--- config.mk ---
export PLATFORM = asap7
export DESIGN_NAME = gpi_debounce
export DESIGN_NICKNAME = d
export VERILOG_FILES = /design/src/rtl/gpi_debounce_pkg.sv /design/src/rtl/gpi_debounce_bit.sv /design/src/rtl/gpi_debounce.sv
export SDC_FILE = /design/constraint.sdc
export NUM_CORES = 1
export LEC_CHECK = 0
export BUFFER_PORTS_ARGS = -buffer_cell BUFx4_ASAP7_75t_R
export CAP_MARGIN = 10
export CORE_MARGIN = 1
export CORE_UTILIZATION = 60
export CORNER = BC
export CTS_CLUSTER_SIZE = 40
export DETAILED_ROUTE_END_ITERATION = 7
export PLACE_DENSITY = 0.76
export SYNTH_ARGS = -nofsm -noshare
export SYNTH_HDL_FRONTEND = slang
export SYNTH_SLANG_ARGS = --single-unit
--- constraint.sdc ---
# times in ps, capacitances in fF
create_clock -name clk_i -period 290 [get_ports clk_i]
set_input_delay 58 -clock clk_i [delete_from_list [all_inputs] [get_ports clk_i]]
set_output_delay 58 -clock clk_i [all_outputs]
set_load 0.5 [all_outputs]
--- src/rtl/gpi_debounce_pkg.sv ---
// gpi_debounce_pkg: shared widths and defaults for the GPI debouncer
package gpi_debounce_pkg;

    localparam int DefaultDebounceCycles = 500000;
    localparam int NavSwWidth = 5;
    localparam int UsrSwWidth = 8;

    function automatic int cnt_width(input int cycles);
        return (cycles > 1) ? $clog2(cycles) : 1;
    endfunction

endpackage

--- src/rtl/gpi_debounce_bit.sv ---
// gpi_debounce_bit: single-bit synchroniser, stability counter and edge pulses
module gpi_debounce_bit
    import gpi_debounce_pkg::*;
#(
    parameter int   DebounceCycles = DefaultDebounceCycles,
    parameter logic ResetValue     = 1'b0
) (
    input  logic clk_i,
    input  logic rst_ni,
    input  logic in_i,
    output logic db_o,
    output logic rise_o,
    output logic fall_o,
    output logic fire_o
);

    localparam int CntW = cnt_width(DebounceCycles);
    localparam logic [CntW-1:0] CntMax = CntW'(DebounceCycles - 1);

    (* ASYNC_REG = "TRUE" *) logic [1:0] sync_q;
    logic [CntW-1:0] cnt_q, cnt_d;
    logic db_q, db_d, rise_q, fall_q, mismatch, fire;

    assign mismatch = sync_q[1] != db_q;
    assign fire     = mismatch && (cnt_q == CntMax);

    // Any return to the debounced level abandons the count, so short bounces never fire
    always_comb begin
        cnt_d = (!mismatch || fire) ? '0 : cnt_q + 1'b1;
        db_d  = fire ? sync_q[1] : db_q;
    end

    always_ff @(posedge clk_i or negedge rst_ni) begin
        if (!rst_ni) begin
            sync_q <= {2{ResetValue}};
            cnt_q  <= '0;
            db_q   <= ResetValue;
            rise_q <= 1'b0;
            fall_q <= 1'b0;
        end else begin
            sync_q <= {sync_q[0], in_i};
            cnt_q  <= cnt_d;
            db_q   <= db_d;
            rise_q <= fire & sync_q[1];
            fall_q <= fire & ~sync_q[1];
        end
    end

    assign db_o   = db_q;
    assign rise_o = rise_q;
    assign fall_o = fall_q;
    assign fire_o = fire;

endmodule

--- src/rtl/gpi_debounce.sv ---
// gpi_debounce: per-bit synchronise and debounce of board switches with rise/fall events
module gpi_debounce
    import gpi_debounce_pkg::*;
#(
    parameter int               Width          = NavSwWidth + UsrSwWidth,
    parameter int               DebounceCycles = DefaultDebounceCycles,
    parameter logic             InvertInputs   = 1'b1,
    parameter logic [Width-1:0] ResetValue     = '0
) (
    input  logic             clk_i,
    input  logic             rst_ni,
    input  logic [Width-1:0] raw_i,
    output logic [Width-1:0] db_o,
    output logic [Width-1:0] rise_o,
    output logic [Width-1:0] fall_o,
    output logic             change_o
);

    logic [Width-1:0] in_vec, fire;
    logic change_q;

    assign in_vec = raw_i ^ {Width{InvertInputs}};

    for (genvar i = 0; i < Width; i++) begin : g_bit
        gpi_debounce_bit #(
            .DebounceCycles(DebounceCycles),
            .ResetValue    (ResetValue[i])
        ) u_bit (
            .clk_i (clk_i),
            .rst_ni(rst_ni),
            .in_i  (in_vec[i]),
            .db_o  (db_o[i]),
            .rise_o(rise_o[i]),
            .fall_o(fall_o[i]),
            .fire_o(fire[i])
        );
    end

    // Registered from the same-cycle fire terms so it lines up with rise_o/fall_o
    always_ff @(posedge clk_i or negedge rst_ni) begin
        if (!rst_ni) change_q <= 1'b0;
        else change_q <= |fire;
    end

    assign change_o = change_q;

endmodule

==> metrics.cfg, run 1 <==
[run_status]
status = complete, no violations

[die]
io_pins = 55
initial_utilization_pct = 60.4
dieWidth_um = 20.7
die_area_um2 = 429
num_rows = 69
die_h_um = 20.7
core_um2 = 348

[setup_path]
cp.required_ps = 346
worst-path-buf-inv = 0
max_stage_delay_ps = 51
path_cells = OR5x1, OR5x1, OR3x1, OR4x1, XOR2x2, AND2x2
critical_path_class = reg -> reg
cp_slowest_cell = DFFASRHQNx1
critPathMostFrequentCell = OR5x1
critPathTopFamily = simple AND/OR/NAND/NOR gates
path_depth = 6
r2r_start = g_bit[0].u_bit.cnt_q[1]
crit_start = g_bit[0].u_bit.cnt_q[1]
end_kind = flop
cp.arrival_ps = 327
reg2reg_depth = 6
worstPathMaxFanout = 6
cp-start-kind = flop

[sta]
period_share_pct = 93.3
slew_headroom_pct = 13.8
max_clock_freq_ghz = 3.70
maxSlewViolCount = 0
finalHoldViolations = 0
skew_ps = 5.34
period_minus_slack_ps = 270
setup-violations-final = 0
tightestPinTransition_ps = 276
rsz0062_at_grt = no
fin_tns_setup_ps = 0

[yosys]
yosysTopAreaCell = DFFASRHQNx1
synth-compound-area-share_pct = 3.32
synth_comb_area_leader = simple AND/OR/NAND/NOR gates
yosys-top-cells-area = DFFASRHQNx1, AND3x1, NAND2x1
synth.top_cells.by_count = DFFASRHQNx1, AND3x1, NAND2x1
synthDominantCellAreaShare_pct = 56.4
yosys.area_share.simple_pct = 30.3
syn-cell-area_um2 = 210
synth_xor_area_share_pct = 5.20
synth-main-ff-cell = DFFASRHQNx1
async_flop_share_pct = 100
seq_area_frac_synth_pct = 56.4
ys_types = 30
synth-adder-area-share_pct = 0
synth_most_common_cell = DFFASRHQNx1
postSynthCellCount = 1328
avgSynthCellArea_um2 = 0.158
synth-seq-cells = 313
yosysWarnings = 1

[grt]
grt_pass1_wl_mm = 5.34
grt_usage_pct = 8.92
grt_max_degree = 81
grt_pass1_vias = 11884
grt_overflow_total = 0

[final_layout]
fin_nets = 1732
synthToLayoutAreaGrowth_pct = 15.2
drive_gt1_share_pct = 21.3
diodes = 0
utilization_pct = 69.6
final_cell_area_um2 = 242
stdcell_count = 1877

[pwr]
p_per_area_nw_per_um2 = 10400
p_leak_nw = 109
peakVddDrop_uv = 3400

[route]
drc_errors = 0
drt_iter0_markers = 316
routed_wl_mm = 3.13
viasPerCell = 6.83
drt-wirelength-per-cell_um = 1.67
num_vias = 12815
dr.pass1.iters = 4
antenna_left = 0

[flow_run]
max_cap_viol_count = 0

[place]
dp_hpwl_mm = 2.20
place_inst = 1802
io_buffers = 54
finalWeightedCongestion = 0.559
place_area_um2 = 232

[min_path]
hold_path_class = in -> reg
hp-start = raw_i[5]
whs_path_depth = 3

[cts]
cts_made_buffers = 37
cts_tree = built
worstSkewPairLatency_ps = 71
htreeDepth = 2
post_cts_resized = 0
clockBufferDepth = 3
postCtsSetupBuffers = 0
root_buffer = BUFx4
cts_sinks = 313
hold_buffers = 14
clk_pin_slew_ps = 12

[state kept, by name (all words and copies together), names as in the netlist]
signal	count
g_bit.u_bit.sync_q	26
g_bit.u_bit.cnt_q	247
g_bit.u_bit.fall_o	13
change_o	1
g_bit.u_bit.rise_o	13
g_bit.u_bit.db_o	13
[layout by cell type, fill, tap and decap left out, drive strengths merged]
cell type and n:
DFFASRHQN 313, TIEHI 313, AND3 199, BUF 155, NAND2 142, INV 132
OR3 82, OR2 71, AND2 65, XOR2 54, OAI21 44, OR4 35
OR5 33, NOR2 30, AND4 25, AND5 14, XNOR2 14, AOI21 12
OA211 3, NAND3 2, OA21 1
[routing by layer]
layer / share of wire (%) / vias up / track usage (%) / wire length [um]
M1: - / 4885 / - / -
M2: 38 / 7250 / 21.9 / 1190
M3: 51 / 608 / 18.2 / 1610
M4: 7.9 / 72 / 1.81 / 248
M5: 2.6 / 0 / 2.04 / 80
M6: 0 / 0 / 0 / 0
M7: 0 / - / 0 / 0
[report_power, final]
group | switching [mW] | internal (mW)
clock | 0.546 | 0.802
sequential | 0.0277 | 0.967
combinational | 0.111 | 0.0584
[per-stage QoR]
stage,hold slack (ps),setup slack (ps),total power [mW]
final,6.66,19.5,2.51
after global routing,1.23,13.5,2.59
after CTS,2.22,20.0,2.53
after detailed placement,31.1,21.2,1.18
after global placement,30.9,23.6,1.18
after floorplan,30.8,27.9,1.13
[logic make-up after synthesis]
group,Yosys count
simple gates,698
xor+xnor,68
buf+inv,188
flops,313
other cells,1
compound gates,60
[final cells by class]
class / instances / area (um^2)
flip-flops and latches: 313 / 119
well taps: 138 / 4.02
multi-input cells: 826 / 81.7
inverters: 132 / 5.77
tie cells: 313 / 13.7
repair buffers: 94 / 9.08
fillers: 1773 / 106
clock buffers: 61 / 9.35
[path summary, 6_finish.rpt]
check,end,slack (ps)
worst min-delay path,g_bit[5].u_bit.sync_q[0],7
worst max-delay path,g_bit[0].u_bit.cnt_q[18],20
worst min register to register,g_bit[9].u_bit.sync_q[1],29
worst max register to register,g_bit[0].u_bit.cnt_q[18],20
min in group asynchronous,g_bit[6].u_bit.cnt_q[9],12
max in group asynchronous,g_bit[3].u_bit.cnt_q[18],144
[worst register-to-register path, stage by stage, from the launching register on]
cell	delay, ps
DFFASRHQNx1	51
OR5x1	49
OR5x1	49
OR3x1	36
OR4x1	34
XOR2x2	26
AND2x2	14
No activity file was read; power rests on OpenSTA's default activity.
==> run 2, diff against run 1 <==
- REMOVE_ABC_BUFFERS: not set -> 1
==> metrics.cfg, run 2 (synthesized netlist as in run 1, its figures left out) <==
[run_status]
status = complete, no violations

[grt]
grt_overflow_total = 0  ; unchanged
grt_pass1_vias = 11960  ; +0.64%
grt_max_degree = 55  ; -32%
grt_pass1_wl_mm = 5.36  ; +0.47%
grt_usage_pct = 9.02  ; +0.10 points

[min_path]
hold_path_class = in -> reg
whs_endpoint = g_bit[1].u_bit.sync_q[0]
whs_path_depth = 3  ; unchanged
hp-start = raw_i[1]

[cts]
htreeDepth = 2  ; unchanged
root_buffer = BUFx4
postCtsSetupBuffers = 0  ; unchanged
cts_tree = built
cts_made_buffers = 37  ; unchanged
worstSkewPairLatency_ps = 72  ; about the same
clockBufferDepth = 3  ; unchanged
clk_pin_slew_ps = 11  ; about the same
post_cts_resized = 0  ; unchanged
cts_sinks = 313  ; unchanged

[sta]
setup-violations-final = 0  ; unchanged
period_share_pct = 92.5  ; -0.73 points
tightestPinTransition_ps = 102  ; -173 ps
maxSlewViolCount = 0  ; unchanged
finalHoldViolations = 0  ; unchanged
max_clock_freq_ghz = 3.73  ; +0.78%
rsz0062_at_grt = no
fin_tns_setup_ps = 0  ; unchanged
skew_ps = 4.83  ; -0.511 ps
period_minus_slack_ps = 268  ; -2.11 ps
slew_headroom_pct = 68.0  ; +54 points

[pwr]
power.internal_mw = 1.77  ; -3.1%
p_seq_share_pct = 40.4  ; +0.8 points
p_sw_uw = 687  ; +0.21%
swShare_pct = 27.9  ; +0.66 points
comb_power_share_pct = 6.9  ; +0.2 points
p_per_area_nw_per_um2 = 10200  ; -2.1%
peakVddDrop_uv = 3820  ; +12%
p_leak_nw = 109  ; -0.34%
p_clk_share_pct = 52.6  ; -1.1 points

[final_layout]
synthToLayoutAreaGrowth_pct = 15.1
reg.largest.list = g_bit.u_bit.cnt_q: 247 flops, g_bit.u_bit.sync_q: 26 flops
most-common-layout-cells = DFFASRHQNx1, TIEHIx1, AND3x1
fin_nets = 1735  ; +0.17%
largest_reg_flops = 247  ; unchanged
final_cell_area_um2 = 242  ; -0.11%
diodes = 0  ; unchanged
top_register = g_bit.u_bit.cnt_q
drive_gt1_share_pct = 21.5  ; +0.18 points

[place]
dp_hpwl_mm = 2.18  ; -0.76%
finalWeightedCongestion = 0.571  ; +2.2%
io_buffers = 54  ; unchanged
place_area_um2 = 232  ; -0.16%

[route]
m2_length_mm = 1.18  ; -0.67%
dr_wl_m3_mm = 1.61  ; -0.19%
viasPerCell = 6.80  ; -0.44%
dr.pass1.iters = 4  ; unchanged
num_vias = 12786  ; -0.23%
routed_wl_mm = 3.13  ; about the same
drc_errors = 0  ; unchanged
drt-wirelength-per-cell_um = 1.66  ; -0.18%
antenna_left = 0  ; unchanged
drt_iter0_markers = 244  ; -23%
wl_m4_um = 252  ; +1.6%

[setup_path]
cp-start-kind = flop
end_kind = flop
worstPathMaxFanout = 7  ; +1
reg2reg_depth = 6  ; unchanged
critical_path_class = reg -> reg
r2r_start = g_bit[6].u_bit.cnt_q[1]
regToRegSetupSlack_ps = 22  ; +2 ps
r2r-end = g_bit[6].u_bit.cnt_q[18]
cp.required_ps = 347  ; about the same
cp.arrival_ps = 326  ; about the same

[die]
num_rows = 69  ; unchanged
die_h_um = 20.7  ; unchanged
core_um2 = 348  ; unchanged
io_pins = 55  ; unchanged
initial_utilization_pct = 60.4  ; unchanged
die_area_um2 = 429  ; unchanged
dieWidth_um = 20.7  ; unchanged

[flow_run]
max_cap_viol_count = 0  ; unchanged

run 2: cell count changes in the layout (fill, tap and decap cells not counted):
cell    previous run  this run
BUFx12             1         2
BUFx2             24        38
BUFx3             22        16
BUFx6f             5         6
BUFx8             45        38
INVx4              0         1
run 2: power by group through the flow:
stage | logic (mW) | clock network, mW | registers (mW)
6_report | 0.170 | 1.29 | 0.993
5_1_grt | 0.182 | 1.37 | 0.994
4_1_cts | 0.167 | 1.31 | 0.994
3_5_place_dp | 0.162 | 0 | 1.01
3_3_place_gp | 0.161 | 0 | 1.01
2_1_floorplan | 0.108 | 0 | 1.01
run 2: worst max-delay path, cell delays in order, from the launching register on:
cell	delay (ps)
DFFASRHQNx1	52
OR5x2	51
OR5x2	47
OR4x2	39
OR3x2	33
OAI21x1	11
AND3x2	21
run 2: per-layer routing:
metal | vias to the layer above | global-route usage (%) | part of all wire [%]
M4 | 80 | 2.26 | 8.0
M3 | 568 | 18.8 | 51
M1 | 4892 | - | -
M7 | - | 0 | 0
M6 | 0 | 0 | 0
M2 | 7246 | 21.1 | 38
M5 | 0 | 2.35 | 2.8
run 2: final cells by class:
class | instances | area (um^2)
sequential | 313 | 119
fill | 1790 | 106
multi-input combinational | 826 | 81.7
tie | 313 | 13.7
timing repair buffer | 97 | 9.29
clock buffer | 61 | 8.79
inverter | 132 | 5.77
tap | 138 | 4.02
clock inverter | 1 | 0.0875
run 2: stage by stage:
step / power, mW / instances / hold slack (ps) / worst slack (ps) / utilization, %
detailed placement: 1.18 / 1797 / 31.1 / 23.9 / 66.5
global route: 2.55 / 1881 / 0.0575 / 17.0 / 69.5
finish: 2.46 / 1881 / 6.48 / 21.6 / 69.5
floorplan: 1.12 / 1584 / 30.8 / 27.8 / -
CTS: 2.47 / 1874 / 0.0765 / 22.8 / 69.4
global placement: 1.18 / 1797 / 30.9 / 26.9 / 66.5
run 2: worst max-delay path by stage:
| stage | startpoint | end | cells after the start |
|---|---|---|---|
| 2_1_floorplan | g_bit[11].u_bit.cnt_q[0] | g_bit[11].u_bit.cnt_q[18] | 6 |
| 3_3_place_gp | g_bit[6].u_bit.cnt_q[1] | g_bit[6].u_bit.cnt_q[18] | 6 |
| 3_5_place_dp | g_bit[6].u_bit.cnt_q[1] | g_bit[6].u_bit.cnt_q[18] | 6 |
| 4_1_cts | g_bit[6].u_bit.cnt_q[1] | g_bit[6].u_bit.cnt_q[18] | 6 |
| 5_1_grt | g_bit[2].u_bit.cnt_q[0] | g_bit[2].u_bit.cnt_q[16] | 6 |
| 6_report | g_bit[6].u_bit.cnt_q[1] | g_bit[6].u_bit.cnt_q[18] | 6 |
run 2: what timing repair did:
action,CTS,global route
setup endpoints to repair,0,0
hold endpoints to repair,56,9
hold buffers,15,7
==> run 3, diff against run 2 <==
- CTS_BUF_LIST: not set -> BUFx4_ASAP7_75t_R BUFx8_ASAP7_75t_R
==> metrics.cfg, run 3 (synthesized netlist as in run 1, its figures left out) <==
[route]
drt_iter0_markers = 241  ; -1.2%
drt-wirelength-per-cell_um = 1.67  ; about the same
antenna_left = 0  ; unchanged
dr.pass1.iters = 3  ; -1
drc_errors = 0  ; unchanged
routed_wl_mm = 3.13  ; about the same
viasPerCell = 6.78  ; -0.23%
num_vias = 12757  ; -0.23%

[place]
dp_hpwl_mm = 2.18  ; unchanged
io_buffers = 54  ; unchanged
place_inst = 1797  ; unchanged
finalWeightedCongestion = 0.571  ; unchanged

[final_layout]
diodes = 0  ; unchanged
most-common-layout-cells = DFFASRHQNx1, TIEHIx1, AND3x1
drive_gt1_share_pct = 21.5  ; unchanged
reg.largest.list = g_bit.u_bit.cnt_q: 247 flops, g_bit.u_bit.sync_q: 26 flops
nFillCells = 1789  ; -0.056%
stdcell_count = 1881  ; unchanged
fin_nets = 1735  ; unchanged
top_register = g_bit.u_bit.cnt_q
synthToLayoutAreaGrowth_pct = 15.2  ; about the same
largest_reg_flops = 247  ; unchanged

[die]
num_rows = 69  ; unchanged
die_h_um = 20.7  ; unchanged
core_um2 = 348  ; unchanged
io_pins = 55  ; unchanged
initial_utilization_pct = 60.4  ; unchanged
die_area_um2 = 429  ; unchanged
dieWidth_um = 20.7  ; unchanged

[setup_path]
cp.required_ps = 347  ; about the same
reg2reg_depth = 6  ; unchanged
crit_start = g_bit[6].u_bit.cnt_q[1]
r2r_start = g_bit[6].u_bit.cnt_q[1]
critical_path_class = reg -> reg
cp-start-kind = flop
end_kind = flop
cp.arrival_ps = 326  ; about the same
worstPathMaxFanout = 7  ; unchanged

[sta]
maxSlewViolCount = 0  ; unchanged
period_minus_slack_ps = 269  ; +0.328 ps
period_share_pct = 92.7  ; +0.11 points
rsz0062_at_grt = no
slew_headroom_pct = 65.3  ; -2.7 points
skew_ps = 4.73  ; -0.103 ps
finalHoldViolations = 0  ; unchanged
setup-violations-final = 0  ; unchanged
tightestPinTransition_ps = 111  ; +8.57 ps
fin_tns_setup_ps = 0  ; unchanged
max_clock_freq_ghz = 3.72  ; -0.12%

[min_path]
whs_path_depth = 3  ; unchanged
hold_path_class = in -> reg
hp-start = raw_i[1]

[pwr]
peakVddDrop_uv = 3830  ; +0.47%
p_leak_nw = 109  ; +0.12%
p_per_area_nw_per_um2 = 10200  ; +0.60%

[grt]
grt_max_degree = 55  ; unchanged
grt_pass1_vias = 11982  ; +0.18%
grt_pass1_wl_mm = 5.37  ; +0.17%
grt_overflow_total = 0  ; unchanged
grt_usage_pct = 9.04  ; +0.016 points

[cts]
cts_made_buffers = 37  ; unchanged
clk_pin_slew_ps = 12  ; about the same
clockBufferDepth = 3  ; unchanged
cts_tree = built
cts_sinks = 313  ; unchanged
post_cts_resized = 0  ; unchanged
htreeDepth = 2  ; unchanged
root_buffer = BUFx4
worstSkewPairLatency_ps = 72  ; about the same
hold_buffers = 15  ; unchanged
postCtsSetupBuffers = 0  ; unchanged

[run_status]
status = complete, no violations

[flow_run]
max_cap_viol_count = 0  ; unchanged

-- run 3: cell type report --
type | count | area [um^2] | area share [%]
Multi-Input combinational cell | 826 | 81.7 | 33.7
Tie cell | 313 | 13.7 | 5.65
Sequential cell | 313 | 119 | 49.0
Clock buffer | 59 | 8.79 | 3.63
Timing Repair Buffer | 97 | 9.29 | 3.84
Clock inverter | 3 | 0.204 | 0.0843
Tap cell | 138 | 4.02 | 1.66
Inverter | 132 | 5.77 | 2.38
-- run 3: worst max-delay path, stage by stage (launching register included) --
cell,delay [ps]
DFFASRHQNx1,51
OR5x2,51
OR5x2,47
OR4x2,39
OR3x2,33
OAI21x1,11
AND3x2,21
-- run 3: layer usage --
metal / wire (um) / GRT usage [%] / vias to the layer above
M6: 0 / 0 / 0
M2: 1180 / 21.1 / 7213
M4: 263 / 2.26 / 78
M1: - / - / 4892
M7: 0 / 0 / -
M3: 1600 / 18.8 / 574
M5: 88 / 2.35 / 0
-- run 3: path summary, 6_finish.rpt --
check                                             to  slack (ps)
max                         g_bit[6].u_bit.cnt_q[18]          21
max reg2reg                 g_bit[6].u_bit.cnt_q[18]          21
min in group asynchronous    g_bit[4].u_bit.cnt_q[3]          11
min                         g_bit[1].u_bit.sync_q[0]           6
min reg2reg                 g_bit[4].u_bit.sync_q[1]          30
max in group asynchronous  g_bit[10].u_bit.sync_q[0]         184
-- run 3: stage by stage --
step | hold slack, ps | instance area [um^2] | utilization (%) | worst slack, ps | total power, mW
after CTS | 0.0939 | 242 | 69.4 | 22.8 | 2.49
after floorplan | 30.8 | 220 | - | 27.8 | 1.12
after detailed placement | 31.1 | 232 | 66.5 | 23.9 | 1.18
after global placement | 30.9 | 232 | 66.5 | 26.9 | 1.18
after global routing | 0.0681 | 242 | 69.6 | 17.0 | 2.56
final | 6.43 | 242 | 69.6 | 21.3 | 2.47
-- run 3: power breakdown --
part,internal (mW),switching (mW)
registers,0.967,0.0268
logic,0.0586,0.112
clock network,0.761,0.549
total,1.79,0.688
